[src/rtl/instruction_fetch_unit_pkg.sv]
// Shared definitions for the instruction fetch unit: word width, FSM state encodings
// and a wrap-around increment helper.
package instruction_fetch_unit_pkg;

   localparam int WORD_W = 16;

   typedef logic [WORD_W-1:0] word_t;

   typedef enum logic [1:0] {
      ST_IDLE  = 2'd0,
      ST_FETCH = 2'd1,
      ST_HOLD  = 2'd2,
      ST_FAULT = 2'd3
   } ifu_state_t;

   // Sequential successor of a word address; wraps 0xFFFF -> 0x0000.
   function automatic word_t word_inc(input word_t a);
      word_inc = a + word_t'(1);
   endfunction

endpackage

[src/rtl/instruction_fetch_unit_next_pc_calc.sv]
// Combinational next-PC selection for an accepted instruction: jump beats branch,
// branch is relative to the sequential successor, all arithmetic mod 2^16.
module next_pc_calc
   import instruction_fetch_unit_pkg::*;
(
   input  logic [15:0] pc,
   input  logic        branch_take,
   input  logic [15:0] branch_offset,
   input  logic        jump_take,
   input  logic [15:0] jump_target,
   output logic [15:0] next_pc
);

   logic [15:0] seq_pc;

   always_comb begin
      seq_pc  = word_inc(pc);
      next_pc = seq_pc;
      if (jump_take) begin
         next_pc = jump_target;
      end else if (branch_take) begin
         next_pc = seq_pc + branch_offset;
      end
   end

endmodule

[src/rtl/instruction_fetch_unit.sv]
// Instruction fetch unit: req/ack memory fetch, valid/ready hand-off to decode, timeout fault.
// Optional accepted-instruction counter enabled by defining IFU_INSTR_COUNT_EN.
module instruction_fetch_unit
   import instruction_fetch_unit_pkg::*;
#(
   parameter logic [15:0] RESET_PC    = 16'h0000,
   parameter logic [7:0]  MEM_TIMEOUT = 8'd255
) (
   input  logic        clk,
   input  logic        reset,
   output logic        mem_req,
   output logic [15:0] mem_addr,
   input  logic        mem_ack,
   input  logic [15:0] mem_rdata,
   output logic [15:0] instr,
   output logic [7:0]  imm8,
   output logic [15:0] pc,
   output logic        instr_valid,
   input  logic        instr_ready,
   input  logic        branch_take,
   input  logic [15:0] branch_offset,
   input  logic        jump_take,
   input  logic [15:0] jump_target,
   output logic        fetch_fault
`ifdef IFU_INSTR_COUNT_EN
   ,
   output logic [15:0] instr_count
`endif
);

   ifu_state_t  state;
   ifu_state_t  state_next;
   logic [15:0] fetch_pc;
   logic [15:0] next_pc;
   logic [7:0]  wait_cnt;
   logic        load;
   logic        accept;

   next_pc_calc u_next_pc (
      .pc            (pc),
      .branch_take   (branch_take),
      .branch_offset (branch_offset),
      .jump_take     (jump_take),
      .jump_target   (jump_target),
      .next_pc       (next_pc)
   );

   always_ff @(posedge clk) begin
      if (reset) begin
         state <= ST_IDLE;
      end else begin
         state <= state_next;
      end
   end

   // An ack arriving in the same cycle the counter hits the limit still wins.
   always_comb begin
      state_next  = state;
      mem_req     = 1'b0;
      instr_valid = 1'b0;
      fetch_fault = 1'b0;
      load        = 1'b0;
      accept      = 1'b0;
      case (state)
         ST_IDLE: begin
            state_next = ST_FETCH;
         end
         ST_FETCH: begin
            mem_req = 1'b1;
            if (mem_ack) begin
               load       = 1'b1;
               state_next = ST_HOLD;
            end else if (wait_cnt == MEM_TIMEOUT) begin
               state_next = ST_FAULT;
            end
         end
         ST_HOLD: begin
            instr_valid = 1'b1;
            if (instr_ready) begin
               accept     = 1'b1;
               state_next = ST_FETCH;
            end
         end
         ST_FAULT: begin
            fetch_fault = 1'b1;
         end
         default: begin
            state_next = ST_IDLE;
         end
      endcase
   end

   // The wait counter is held at zero outside FETCH, so every fetch starts from zero.
   always_ff @(posedge clk) begin
      if (reset) begin
         fetch_pc <= RESET_PC;
         instr    <= '0;
         pc       <= '0;
         wait_cnt <= '0;
      end else begin
         if (load) begin
            instr <= mem_rdata;
            pc    <= fetch_pc;
         end
         if (accept) begin
            fetch_pc <= next_pc;
         end
         if (state == ST_FETCH && !mem_ack) begin
            wait_cnt <= wait_cnt + 8'd1;
         end else begin
            wait_cnt <= '0;
         end
      end
   end

`ifdef IFU_INSTR_COUNT_EN
   always_ff @(posedge clk) begin
      if (reset) begin
         instr_count <= '0;
      end else if (accept) begin
         instr_count <= instr_count + 16'd1;
      end
   end
`endif

   assign mem_addr = fetch_pc;
   assign imm8     = instr[7:0];

endmodule

[config.mk]
export PLATFORM = asap7
export DESIGN_NAME = instruction_fetch_unit
export DESIGN_NICKNAME = d
export VERILOG_FILES = /design/src/rtl/instruction_fetch_unit_pkg.sv /design/src/rtl/instruction_fetch_unit_next_pc_calc.sv /design/src/rtl/instruction_fetch_unit.sv
export SDC_FILE = /design/constraint.sdc
export NUM_CORES = 1
export LEC_CHECK = 0
export BUFFER_PORTS_ARGS = -buffer_cell BUFx2_ASAP7_75t_R
export CORE_UTILIZATION = 45
export CORNER = BC
export CTS_CLUSTER_SIZE = 12
export DETAILED_ROUTE_END_ITERATION = 10
export GPL_TIMING_DRIVEN = 0
export PLACE_DENSITY = 0.71
export SYNTH_ARGS = -nofsm -noshare
export SYNTH_HDL_FRONTEND = slang
export SYNTH_SLANG_ARGS = --single-unit
[constraint.sdc]
# times in ps, capacitances in fF
create_clock -name clk -period 509 [get_ports clk]
set_input_delay 101.8 -clock clk [delete_from_list [all_inputs] [get_ports clk]]
set_output_delay 101.8 -clock clk [all_outputs]
set_load 1 [all_outputs]
# After elaboration in Yosys (flattened, before gate mapping)
# Cells that the tools add are included.
# classes
add_sub_neg	3
n_eq_ne	6
n_mux	13
bitwise_logic	1
n_reduce_logical	6
# ops
op	count
$mux W16	2
$add A16 B1 Y16 const B	1
$add A16 B16 Y16	1
$add A8 B1 Y8 const B	1
$eq A8 B8 Y1 const B	1
$mux W1	7
$mux W2	3
$pmux W2 S3	1
$eq A2 B2 Y1 const B	2
$ne A3 B3 Y1 const B	1
$reduce_and A3 Y1	1
$reduce_bool A3 Y1	1
$eq A2 B1 Y1 const B	1
$logic_not A2 Y1	1
$ne A2 B2 Y1 const B	1
$reduce_or A2 Y1	1
$logic_and A1 B1 Y1	1
$logic_not A1 Y1	1
$not A1 Y1	1
# word_totals
ff_bits	58
in_bits	54
out_inout_bits	59

# Logic depth before layout (Yosys ltp)
# Gate-level depths: netlist (run 1).
# depth
ltp_word	4
mapped_depth	13

# By module
# From an unflattened synthesis (run 1), not the netlist that was laid out.
# hier_totals
cells_unflattened	544
area_unflattened_um2	65.595
# by_module_without_submodules
module	n_inst	cells_each	area_per_inst_um2
instruction_fetch_unit	1	270	36.027
next_pc_calc	1	274	29.568

# Least setup slack after synthesis (run 1)
# OpenSTA, ideal clock, no wires.
# synth_path
path_type	input-to-reg
start	in branch_offset[1]
end	reg fetch_pc[15], in the netlist mem_addr[15]
setup_ps	14.3
arrival_ps	386.0
path_slack_ps	108.7
path_stages	12
cell_sequence	INVx1 FAx1 FAx1 AO32x1 OR5x1 OA211x2 OAI21x1 AO211x2 AO32x1 XOR2x2 OR4x1 NAND3x1
# synth_between
elab_chain_len	3
# synth_lines
item	line	source
start, declared	instruction_fetch_unit.sv:21	input logic [15:0] branch_offset,
$add A16 B16 Y16	instruction_fetch_unit_next_pc_calc.sv:22	next_pc = seq_pc + branch_offset;
$mux W16	instruction_fetch_unit_next_pc_calc.sv:21	end else if (branch_take) begin
$mux W16	instruction_fetch_unit_next_pc_calc.sv:19	if (jump_take) begin
end signal, assigned	instruction_fetch_unit.sv:106	fetch_pc <= next_pc;
end, declared	instruction_fetch_unit.sv:33	logic [15:0] fetch_pc;
# Every way passes these cells.
# A chain may end at the register's enable or synchronous reset.

# Worst setup path after layout (run 1)
# layout_path
start	reg pc[0]
end	reg fetch_pc[15], in the netlist mem_addr[15]
# layout_between
elab_chain_len	4
# layout_lines
item	line	source
start, declared	instruction_fetch_unit.sv:17	output logic [15:0] pc,
start signal, assigned	instruction_fetch_unit.sv:103	pc <= fetch_pc;
$add A16 B1 Y16 *	instruction_fetch_unit_pkg.sv:18	word_inc = a + word_t'(1);
$add A16 B16 Y16	instruction_fetch_unit_next_pc_calc.sv:22	
$mux W16 *	instruction_fetch_unit_next_pc_calc.sv:21	
$mux W16 *	instruction_fetch_unit_next_pc_calc.sv:19	
# Mark *: on every way between the ends. The rest lies on a longest branch, timed or not.

==> results of run 1 <==
==> report_power, final <==
group | total, mW | switching (mW) | internal [mW] | leakage [nW]
Combinational | 0.148 | 0.0690 | 0.0787 | 41.3
Clock | 0.216 | 0.0776 | 0.138 | 2.54
Sequential | 0.190 | 0.00628 | 0.184 | 9.48
==> layout make-up <==
| type | instances | area share, % |
|---|---|---|
| tap | 86 | 3.24 |
| clock inverter | 3 | 0.677 |
| sequential | 58 | 21.8 |
| clock buffer | 13 | 3.18 |
| timing repair buffer | 106 | 9.97 |
| buffer | 44 | 4.54 |
| multi-input combinational | 370 | 52.8 |
| inverter | 66 | 3.73 |
==> cell usage in the layout (no fill, tap or decap), drive strengths merged, types with 3 or more instances in the layout <==
cell type  instances
BUF              163
INV               68
DFFHQN            58
OA211             51
NAND2             44
XNOR2             35
OR3               28
OR2               27
AND3              24
AO21              21
AND2              20
OA21              17
NOR2              17
OAI21             12
AND4              11
AOI211             9
AOI21              8
OR4                7
AO221              6
AO32               5
XOR2               5
MAJ                4
NOR3               3
OR5                3
==> worst min-delay path by stage <==
stage	slack, ps	depth (start not counted)	from	to
after floorplan	39	1	mem_addr[0]$_SDFFE_PP0P_	mem_addr[0]$_SDFFE_PP0P_
after global placement	40	1	mem_addr[0]$_SDFFE_PP0P_	mem_addr[0]$_SDFFE_PP0P_
after detailed placement	40	1	mem_addr[3]$_SDFFE_PP0P_	mem_addr[3]$_SDFFE_PP0P_
after CTS	41	1	mem_addr[0]$_SDFFE_PP0P_	mem_addr[0]$_SDFFE_PP0P_
after global routing	42	1	mem_addr[0]$_SDFFE_PP0P_	mem_addr[0]$_SDFFE_PP0P_
final	40	1	mem_addr[0]$_SDFFE_PP0P_	mem_addr[0]$_SDFFE_PP0P_
==> cell families (layout without fill, tap and decap cells) <==
| group | after synthesis | in the layout | synth area share [%] |
|---|---|---|---|
| AOI/OAI and AO/OA | 138 | 138 | 25.8 |
| DFF | 58 | 58 | 26.3 |
| buffers and inverters | 110 | 232 | 9.96 |
| adders and majority gates | 6 | 6 | 1.45 |
| and+or+nand+nor | 186 | 186 | 26.5 |
| xor gates and xnor gates | 40 | 40 | 10.0 |
==> through the flow <==
step | util [%] | hold WS, ps | std cells | power [mW] | worst slack (ps)
after global routing | 56.2 | 41.7 | 746 | 0.566 | 97.7
after floorplan | - | 39.0 | 538 | 0.310 | 109
after CTS | 56.2 | 40.8 | 746 | 0.555 | 108
after global placement | 54.0 | 40.3 | 730 | 0.343 | 78.3
final | 56.2 | 40.4 | 746 | 0.554 | 108
after detailed placement | 54.0 | 40.3 | 730 | 0.344 | 75.0
==> registers in the layout, summed over array words and instances, names as in the netlist <==
| signal | flops |
|---|---|
| state | 2 |
| wait_cnt | 8 |
| mem_addr | 16 |
| pc | 16 |
| instr | 16 |
==> worst max-delay path, stage by stage, from the launching register on <==
cell	delay, ps
DFFHQNx1	40
BUFx6f	18
XNOR2x2	31
FAx1	34
FAx1	36
AO32x1	32
OR5x1	39
OA211x2	33
OAI21x1	16
AO211x2	23
AO32x1	19
XOR2x2	22
OR4x1	29
NAND3x1	13
==> layer usage <==
| layer | global-route usage [%] | part of all wire, % | vias to the layer above |
|---|---|---|---|
| M7 | 0 | 0 | - |
| M6 | 0 | 0 | 0 |
| M5 | 3.88 | 6.1 | 0 |
| M4 | 2.63 | 8.1 | 90 |
| M3 | 18.7 | 48 | 322 |
| M2 | 20.2 | 37 | 2803 |
| M1 | - | - | 2073 |
==> key figures, run 1 <==
Setup path
  – Crit path launch type: flop
  – Reg2Reg Setup Slack: 108 ps
  – WS Path Type: flop to flop
  – Crit. Startpoint: pc[0]$_SDFFE_PP0P_
  – Critical path arrival: 437 ps
  – Crit-path max FO: 9
  – RR Endpoint: mem_addr[15]$_SDFFE_PP0P_
  – CP required: 545 ps
  – Crit path to: mem_addr[15]$_SDFFE_PP0P_
  – Worst R2R Start: pc[0]$_SDFFE_PP0P_
  – Worst reg-to-reg path cell count: 13
  – Crit end category: flop

Synth
  – Synth warn: 1
  – Top cells by area, synth: DFFHQNx1, OA211x2, XNOR2x2, NAND2x1, INVx1
  – Syn Inst Count: 538
  – Top cell type's share of synthesized area: 26.3%
  – Ys async rst share: 0%
  – Post-synthesis sequential area ratio: 26.3%
  – Synth area leader: DFFHQNx1
  – Top cells by instance count after synthesis: INVx1, DFFHQNx1, OA211x2
  – Most frequent cell after synthesis: INVx1
  – Syn Nets: 594
  – Mean post-synth cell area: 0.119 sq um
  – Post-synth cell types: 40
  – Cell Area, Synth: 64.3 sq um
  – #FFs+latches synth: 58
  – Most common flop cell mapped by yosys: DFFHQNx1

Timing
  – Total Neg Setup Slack: 0 ps
  – Final Critical Period: 401 ps
  – FMAX: 2500 MHz
  – Hold Fails Final Rpt: 0
  – Post-Route Skew: 3.53 ps
  – Final setup vio count: 0
  – Fin. max-slew vios: 0
  – RSZ-0062 raised after global routing: false
  – Slew @ Worst Pin: 58.5 ps
  – Slew headroom: 81.7%
  – Final period util: 78.7%

Placed design
  – Area after DPL: 74.5 sq um
  – HPWL Detailed: 1200 um
  – RD Place Congestion: 0.555
  – I/O Buffers: 106

Global routing
  – Gr usage total: 9.32%
  – First-pass GRT wire length: 2360 um
  – Largest net degree at the start of global routing: 13
  – Vias in the first global route: 4942
  – Total gr overflow: 0

Finish
  – Area occupied by multi-input gates: 40.9 sq um
  – Share of layout cells above drive strength 1: 50.6%
  – Final instance area: 77.5 sq um
  – Area growth, synth to finish: 20.6%
  – Antenna cells: 0
  – # fillers: 774
  – Storage element area: 16.9 sq um
  – Final nets: 711

Floorplan
  – Die height: 13.9 um
  – IO Count: 113
  – Initial core utilization: 46.6%
  – Row count: 43
  – CORE AREA: 138 sq um
  – Die Span X: 13.9 um
  – DIE AREA: 195 sq um

Detailed routing
  – Vias per cell: 7.09
  – M2 wire length: 561 um
  – Drt total wl: 1500 um
  – Antenna Nets Post-Route: 0
  – Initial DRC count: 67
  – DR DRC count: 0
  – Via count: 5288
  – WL M4: 121 um
  – DR WL/cell: 2.01 um
  – M3 routed WL: 725 um
  – Drt first pass iters: 3

Clock tree
  – Clk buf depth: 2
  – TritonCTS Buffers: 9
  – Root Buffer: BUFx4
  – Post-CTS Setup Bufs: 0
  – H-tree level count: 3
  – TritonCTS clock tree: done
  – Worst-path clk slew: 18 ps
  – CTS Hold Bufs: 0
  – # resized after CTS: 0
  – Clock sink count: 58
  – Worst-skew pair later-pin latency: 48 ps

Power and ir drop
  – VDD IR max: 0.00217 V
  – PD cells: 7150 nW/um^2
  – Leak: 53.3 nW

Run status
  – Outcome: complete, no violations

Min path
  – Tightest Hold Check Type: flop to flop

Job
  – Max_cap viols: 0
(Power assumes the default switching activity.)
==> run 2, diff against run 1 <==
--- a/config.mk
+++ b/config.mk
@@ -11,7 +11,7 @@
 export CTS_CLUSTER_SIZE = 12
 export DETAILED_ROUTE_END_ITERATION = 10
 export GPL_TIMING_DRIVEN = 0
-export PLACE_DENSITY = 0.71
+export PLACE_DENSITY = 0.74
 export SYNTH_ARGS = -nofsm -noshare
 export SYNTH_HDL_FRONTEND = slang
 export SYNTH_SLANG_ARGS = --single-unit
==> constraint.sdc (replaced) <==
# times in ps, capacitances in fF
create_clock -name clk -period 360 [get_ports clk]
set_input_delay 72 -clock clk [delete_from_list [all_inputs] [get_ports clk]]
set_output_delay 72 -clock clk [all_outputs]
set_load 1 [all_outputs]
==> key figures, run 2 (synthesis results as in run 1) <==
Clock tree
  – Root Buffer: BUFx4 (unchanged)
  – TritonCTS Buffers: 9 (unchanged)
  – Clk buf depth: 2 (unchanged)
  – CTS Hold Bufs: 0 (unchanged)
  – Worst-skew pair later-pin latency: 45 ps (was 48 ps)
  – Worst-path clk slew: 14 ps (was 18 ps)
  – Clock sink count: 58 (unchanged)
  – TritonCTS clock tree: done (unchanged)
  – H-tree level count: 3 (unchanged)

Floorplan
  – Die height: 13.9 um (unchanged)
  – IO Count: 113 (unchanged)
  – CORE AREA: 138 sq um (unchanged)
  – Die Span X: 13.9 um (unchanged)
  – DIE AREA: 195 sq um (unchanged)
  – Row count: 43 (unchanged)
  – Initial core utilization: 46.6% (unchanged)

Finish
  – Antenna cells: 0 (unchanged)
  – Commonest non-fill, non-tap cell in the layout: BUFx2 (unchanged)
  – Storage element area: 16.9 sq um (unchanged)
  – Final nets: 725 (was 711)
  – Area growth, synth to finish: 21.2% (was 20.6%)
  – Most frequent cells in the layout: BUFx2, INVx1, DFFHQNx1, OA211x2, NAND2x1 (unchanged)
  – Share of layout cells above drive strength 1: 51.9% (was 50.6%)
  – Final Util: 56.4% (was 56.2%)
  – Final Instance Count excl. Fillers: 760 (was 746)
  – # fillers: 747 (was 774)
  – Area occupied by multi-input gates: 41.2 sq um (was 40.9 sq um)

Job
  – Max_cap viols: 0 (unchanged)

Setup path
  – CP max stage delay: 46 ps (was 40 ps)
  – Reg2Reg Setup Slack: -1 ps (was 108 ps)
  – RR Endpoint: mem_addr[15]$_SDFFE_PP0P_ (unchanged)
  – Critical-path top delay cell: DFFHQNx1 (unchanged)
  – Buf+Inv Stages, Crit Path: 0 (was 1)
  – WS Path Type: flop to flop (unchanged)
  – Crit-path max FO: 4 (was 9)
  – CP required: 395 ps (was 545 ps)
  – CP top delay family: compound AO/OA/AOI/OAI gates (unchanged)
  – Worst reg-to-reg path cell count: 12 (was 13)
  – Critical path arrival: 396 ps (was 437 ps)
  – Crit path launch type: flop (unchanged)
  – Worst R2R Start: pc[0]$_SDFFE_PP0P_ (unchanged)
  – Crit end category: flop (unchanged)
  – Crit-path cells: XNOR2x2 > FAx1 > FAx1 > AO32x1 > OR5x1 > OA211x2 > OAI21x1 > AO211x2 > AO32x1 > XOR2x2 > OR4x1 > NAND3x1 (was BUFx6f > XNOR2x2 > FAx1 > FAx1 > AO32x1 > OR5x1 > OA211x2 > OAI21x1 > AO211x2 > AO32x1 > XOR2x2 > OR4x1 > NAND3x1)

Min path
  – Tightest Hold Check Type: flop to flop (unchanged)
  – Hold path depth: 1 (unchanged)
  – Hold Crit Endpoint: mem_addr[0]$_SDFFE_PP0P_ (unchanged)
  – Hold_sp: mem_addr[0]$_SDFFE_PP0P_ (unchanged)

Placed design
  – I/O Buffers: 106 (unchanged)
  – HPWL Detailed: 1210 um (was 1200 um)
  – Placed cell count: 730 (unchanged)
  – DP Worst Slack: -30.0 ps (was 75.0 ps)
  – RD Place Congestion: 0.565 (was 0.555)

Timing
  – RSZ-0062 raised after global routing: true (was false)
  – Setup WS post-layout: -1.02 ps (was 108 ps)
  – Slew headroom: 82.6% (was 81.7%)
  – Total Neg Setup Slack: -1.02 ps (was 0 ps)
  – Final Critical Period: 361 ps (was 401 ps)
  – Post-Route Skew: 2.30 ps (was 3.53 ps)
  – Fin. max-slew vios: 0 (unchanged)
  – Hold Fails Final Rpt: 0 (unchanged)
  – Slew @ Worst Pin: 55.6 ps (was 58.5 ps)
  – Final setup vio count: 1 (was 0)
  – FMAX: 2770 MHz (was 2500 MHz)
  – Final period util: 100% (was 78.7%)

Detailed routing
  – Drt total wl: 1540 um (was 1500 um)
  – Vias per cell: 7.11 (was 7.09)
  – Initial DRC count: 154 (was 67)
  – DR WL/cell: 2.03 um (was 2.01 um)
  – DR DRC count: 0 (unchanged)
  – Drt first pass iters: 4 (was 3)
  – Antenna Nets Post-Route: 0 (unchanged)
  – Via count: 5400 (was 5288)

Run status
  – Outcome: finished, violations left (was complete, no violations)
  – Failing checks: negative setup slack

Global routing
  – Largest net degree at the start of global routing: 11 (was 13)
  – First-pass GRT wire length: 2390 um (was 2360 um)
  – Gr usage total: 9.53% (was 9.32%)
  – Total gr overflow: 0 (unchanged)
  – Vias in the first global route: 5075 (was 4942)

Power and ir drop
  – PD cells: 8990 nW/um^2 (was 7150 nW/um^2)
  – VDD IR max: 0.00299 V (was 0.00217 V)
  – Pwr Total: 0.700 mW (was 0.554 mW)
  – Leak: 54.0 nW (was 53.3 nW)
-- run 2: cell types whose count changed in the layout (fill, tap and decap cells not counted), sizes merged --
cell | before | now
INV | 68 | 66
BUF | 163 | 180
CKINVDC | 1 | 0
-- run 2: area by class of cell --
class	instances	area share [%]
multi-input combinational	370	52.9
inverter	66	3.71
clock buffer	16	2.42
tap	86	3.22
timing repair buffer	122	11.9
buffer	42	4.16
sequential	58	21.7
-- run 2: worst max path at each step --
stage | startpoint | to | slack, ps | depth (start not counted)
final | pc[0]$_SDFFE_PP0P_ | mem_addr[15]$_SDFFE_PP0P_ | -1 | 12
after global routing | pc[0]$_SDFFE_PP0P_ | mem_addr[15]$_SDFFE_PP0P_ | -13 | 12
after CTS | pc[0]$_SDFFE_PP0P_ | mem_addr[15]$_SDFFE_PP0P_ | -10 | 13
after detailed placement | branch_offset[1] | mem_addr[15]$_SDFFE_PP0P_ | -30 | 13
after global placement | branch_offset[1] | mem_addr[15]$_SDFFE_PP0P_ | -28 | 13
after floorplan | pc[0]$_SDFFE_PP0P_ | mem_addr[15]$_SDFFE_PP0P_ | -2 | 13
-- run 2: power breakdown --
group	leakage, nW	total [mW]	switching (mW)	internal (mW)
Combinational	43.0	0.218	0.100	0.118
Sequential	9.48	0.270	0.00942	0.261
Clock	1.49	0.212	0.0882	0.123
-- run 2: worst reg2reg max path, delay by kind of cell, from the launching register on --
family | cells | stage delay, ps
compound gates | 5 | 120
xor+xnor | 2 | 55
fa+ha+maj | 2 | 55
flops | 1 | 46
simple gates | 3 | 74
-- run 2: repair_timing --
action / in CTS / in global routing
pin swaps: 9 / 15
resized for setup: 0 / 4
gates cloned: 0 / 0
setup buffers: 7 / 9
setup endpoints to repair: 4 / 6
-- run 2: layer usage --
layer | track usage [%] | vias up | wire, um
M5 | 3.66 | 0 | 85
M6 | 0 | 0 | 0
M7 | 0 | - | 0
M4 | 2.63 | 87 | 147
M2 | 21.1 | 2883 | 566
M1 | - | 2100 | -
M3 | 19.1 | 330 | 739
-- run 2: per-stage QoR --
stage / hold WS, ps / area [sq um]
after detailed placement: 40.2 / 74.5
after global placement: 40.3 / 74.5
after floorplan: 39.0 / 64.3
after global routing: 42.0 / 77.9
final: 40.8 / 77.9
after CTS: 41.1 / 77.0
==> run 3, diff against run 2 <==
--- a/config.mk
+++ b/config.mk
@@ -5,6 +5,7 @@
 export SDC_FILE = /design/constraint.sdc
 export NUM_CORES = 1
 export LEC_CHECK = 0
+export ABC_AREA = 1
 export BUFFER_PORTS_ARGS = -buffer_cell BUFx2_ASAP7_75t_R
 export CORE_UTILIZATION = 45
 export CORNER = BC
==> key figures, run 3 <==
Detailed routing
  – Vias per cell: 6.27 (was 7.11)
  – DR DRC count: 0 (unchanged)
  – Drt total wl: 1390 um (was 1540 um)
  – Via count: 4990 (was 5400)
  – Initial DRC count: 89 (was 154)
  – DR WL/cell: 1.75 um (was 2.03 um)
  – Drt first pass iters: 3 (was 4)
  – Antenna Nets Post-Route: 0 (unchanged)

Power and ir drop
  – VDD IR max: 0.00311 V (was 0.00299 V)
  – Pwr Total: 0.750 mW (was 0.700 mW)
  – Leak: 49.5 nW (was 54.0 nW)
  – PD cells: 9650 nW/um^2 (was 8990 nW/um^2)

Global routing
  – Total gr overflow: 0 (unchanged)
  – Largest net degree at the start of global routing: 11 (unchanged)
  – First-pass GRT wire length: 2310 um (was 2390 um)
  – Vias in the first global route: 5021 (was 5075)
  – Gr usage total: 9.15% (was 9.53%)

Finish
  – Area occupied by multi-input gates: 40.7 sq um (was 41.2 sq um)
  – Commonest non-fill, non-tap cell in the layout: BUFx2 (unchanged)
  – Antenna cells: 0 (unchanged)
  – # fillers: 779 (was 747)
  – Final nets: 759 (was 725)
  – Final Instance Count excl. Fillers: 796 (was 760)
  – Most frequent cells in the layout: BUFx2, INVx1, NAND2x1, DFFHQNx1 (was BUFx2, INVx1, DFFHQNx1, OA211x2, NAND2x1)
  – Final instance area: 77.7 sq um (was 77.9 sq um)
  – Share of layout cells above drive strength 1: 38.8% (was 51.9%)
  – Area growth, synth to finish: 19.0% (was 21.2%)
  – Storage element area: 16.9 sq um (unchanged)
  – Final Util: 54.5% (was 56.4%)

Synth
  – Compound-cell area share of the yosys netlist: 28.3% (was 25.8%)
  – Ys async rst share: 0% (unchanged)
  – Top cells by area, synth: DFFHQNx1, NAND2x1, OAI21x1, INVx1, AOI21x1 (was DFFHQNx1, OA211x2, XNOR2x2, NAND2x1, INVx1)
  – Most frequent cell after synthesis: INVx1 (unchanged)
  – Xor/xnor cell area share of the yosys netlist: 4.74% (was 10.0%)
  – Mean post-synth cell area: 0.113 sq um (was 0.119 sq um)
  – Cell Area, Synth: 65.3 sq um (was 64.3 sq um)
  – Post-synthesis sequential area ratio: 25.9% (was 26.3%)
  – Most common flop cell mapped by yosys: DFFHQNx1 (unchanged)
  – Post-synth cell types: 26 (was 40)
  – Syn Inst Count: 580 (was 538)
  – Synth warn: 1 (unchanged)
  – Simple-gate share of the synthesized area: 28.1% (was 26.5%)
  – Syn Nets: 636 (was 594)
  – Adder-cell share of the synthesized area: 1.23% (was 1.45%)
  – Synth area leader: DFFHQNx1 (unchanged)
  – Largest family of logic cells by synthesized area: compound AO/OA/AOI/OAI gates (was simple AND/OR/NAND/NOR gates)
  – #FFs+latches synth: 58 (unchanged)
  – Top cells by instance count after synthesis: INVx1, NAND2x1, DFFHQNx1 (was INVx1, DFFHQNx1, OA211x2)
  – Top cell type's share of synthesized area: 25.9% (was 26.3%)

Floorplan
  – Initial core utilization: 45.8% (was 46.6%)
  – Die height: 14.0 um (was 13.9 um)
  – DIE AREA: 197 sq um (was 195 sq um)
  – Die Span X: 14.0 um (was 13.9 um)
  – IO Count: 113 (unchanged)
  – Row count: 44 (was 43)
  – CORE AREA: 142 sq um (was 138 sq um)

Timing
  – Final Critical Period: 314 ps (was 361 ps)
  – Final period util: 87.2% (was 100%)
  – Total Neg Setup Slack: 0 ps (was -1.02 ps)
  – FMAX: 3190 MHz (was 2770 MHz)
  – RSZ-0062 raised after global routing: false (was true)
  – Hold Fails Final Rpt: 0 (unchanged)
  – Slew headroom: 74.6% (was 82.6%)
  – Hold_ws: 41.4 ps (was 40.8 ps)
  – Post-Route Skew: 2.46 ps (was 2.30 ps)
  – Setup WS post-layout: 46.2 ps (was -1.02 ps)
  – Fin. max-slew vios: 0 (unchanged)
  – Final setup vio count: 0 (was 1)
  – Slew @ Worst Pin: 81.1 ps (was 55.6 ps)

Setup path
  – Crit path launch type: flop (unchanged)
  – Crit end category: flop (unchanged)
  – CP required: 394 ps (was 395 ps)
  – Worst reg-to-reg path cell count: 16 (was 12)
  – Crit-path max FO: 9 (was 4)
  – WS Path Type: flop to flop (unchanged)
  – Reg2Reg Setup Slack: 46 ps (was -1 ps)
  – Critical path arrival: 348 ps (was 396 ps)
  – RR Endpoint: mem_addr[13]$_SDFFE_PP0P_ (was mem_addr[15]$_SDFFE_PP0P_)
  – Worst R2R Start: pc[1]$_SDFFE_PP0P_ (was pc[0]$_SDFFE_PP0P_)

Placed design
  – DP Worst Slack: 49.8 ps (was -30.0 ps)
  – Placed cell count: 780 (was 730)
  – Area after DPL: 76.0 sq um (was 74.5 sq um)
  – I/O Buffers: 112 (was 106)
  – RD Place Congestion: 0.562 (was 0.565)
  – HPWL Detailed: 1190 um (was 1210 um)

Min path
  – Hold path depth: 3 (was 1)
  – Hold_sp: jump_target[14] (was mem_addr[0]$_SDFFE_PP0P_)
  – Hold Crit Endpoint: mem_addr[14]$_SDFFE_PP0P_ (was mem_addr[0]$_SDFFE_PP0P_)
  – Tightest Hold Check Type: input port to flop (was flop to flop)

Clock tree
  – Root Buffer: BUFx4 (unchanged)
  – TritonCTS clock tree: done (unchanged)
  – # resized after CTS: 0 (unchanged)
  – TritonCTS Buffers: 9 (unchanged)
  – Clk buf depth: 2 (unchanged)
  – CTS Hold Bufs: 0 (unchanged)
  – Clock sink count: 58 (unchanged)
  – Post-CTS Setup Bufs: 0 (was 7)
  – Worst-path clk slew: 15 ps (was 14 ps)
  – Worst-skew pair later-pin latency: 45 ps (about the same)
  – H-tree level count: 3 (unchanged)

Run status
  – Outcome: complete, no violations (was finished, violations left)

Job
  – Max_cap viols: 0 (unchanged)
-- run 3: logic make-up after synthesis --
group                    count (synthesis)
AND/OR/NAND/NOR                        182
AO/OA/AOI/OAI                          167
adder cells (fa/ha/maj)                  5
buffers and inverters                  149
XOR/XNOR                                19
flip-flops                              58
-- run 3: layout make-up --
class | count | share of cell area [%]
inverters | 117 | 6.76
multi-input cells | 373 | 52.4
clock inverters | 1 | 0.0938
plain buffers | 32 | 3.10
clock buffers | 15 | 2.06
repair buffers | 112 | 10.5
flip-flops and latches | 58 | 21.8
well taps | 88 | 3.30
-- run 3: routing by layer --
metal	wire length (um)	GRT usage, %	part of all wire [%]	vias up
M4	139	3.58	10	75
M2	517	18.8	37	2584
M1	-	-	-	2065
M7	0	0	0	-
M3	670	18.8	48	264
M6	0	0	0	0
M5	62	3.32	4.5	2
-- run 3: how the worst max path moves through the flow --
stage | start | endpoint | cells past startpoint
CTS | pc[1]$_SDFFE_PP0P_ | mem_addr[13]$_SDFFE_PP0P_ | 16
finish | pc[1]$_SDFFE_PP0P_ | mem_addr[13]$_SDFFE_PP0P_ | 16
floorplan | pc[1]$_SDFFE_PP0P_ | mem_addr[13]$_SDFFE_PP0P_ | 16
global route | pc[1]$_SDFFE_PP0P_ | mem_addr[13]$_SDFFE_PP0P_ | 16
global placement | pc[1]$_SDFFE_PP0P_ | mem_addr[15]$_SDFFE_PP0P_ | 15
detailed placement | pc[1]$_SDFFE_PP0P_ | mem_addr[13]$_SDFFE_PP0P_ | 16
-- run 3: critical path, cell delays in order, from the launching register on --
cell	delay [ps]
DFFHQNx1	54
NOR2x2	22
NAND2x2	33
NOR2x2	31
NAND2x2	21
NOR2x1	15
OAI21x1	16
NAND2x1	14
NOR2x2	12
INVx2	9
OAI21x1	11
AOI21x1	11
INVx2	7
NAND2x1	7
AOI21x1	11
OAI21x1	11
AOI21x1	9
-- run 3: where the power goes --
part	switching, mW	leakage [nW]	internal [mW]	total [mW]
registers	0.0161	9.49	0.272	0.288
clock network	0.0871	1.27	0.103	0.190
logic	0.147	38.7	0.125	0.272
total	0.250	49.5	0.500	0.750
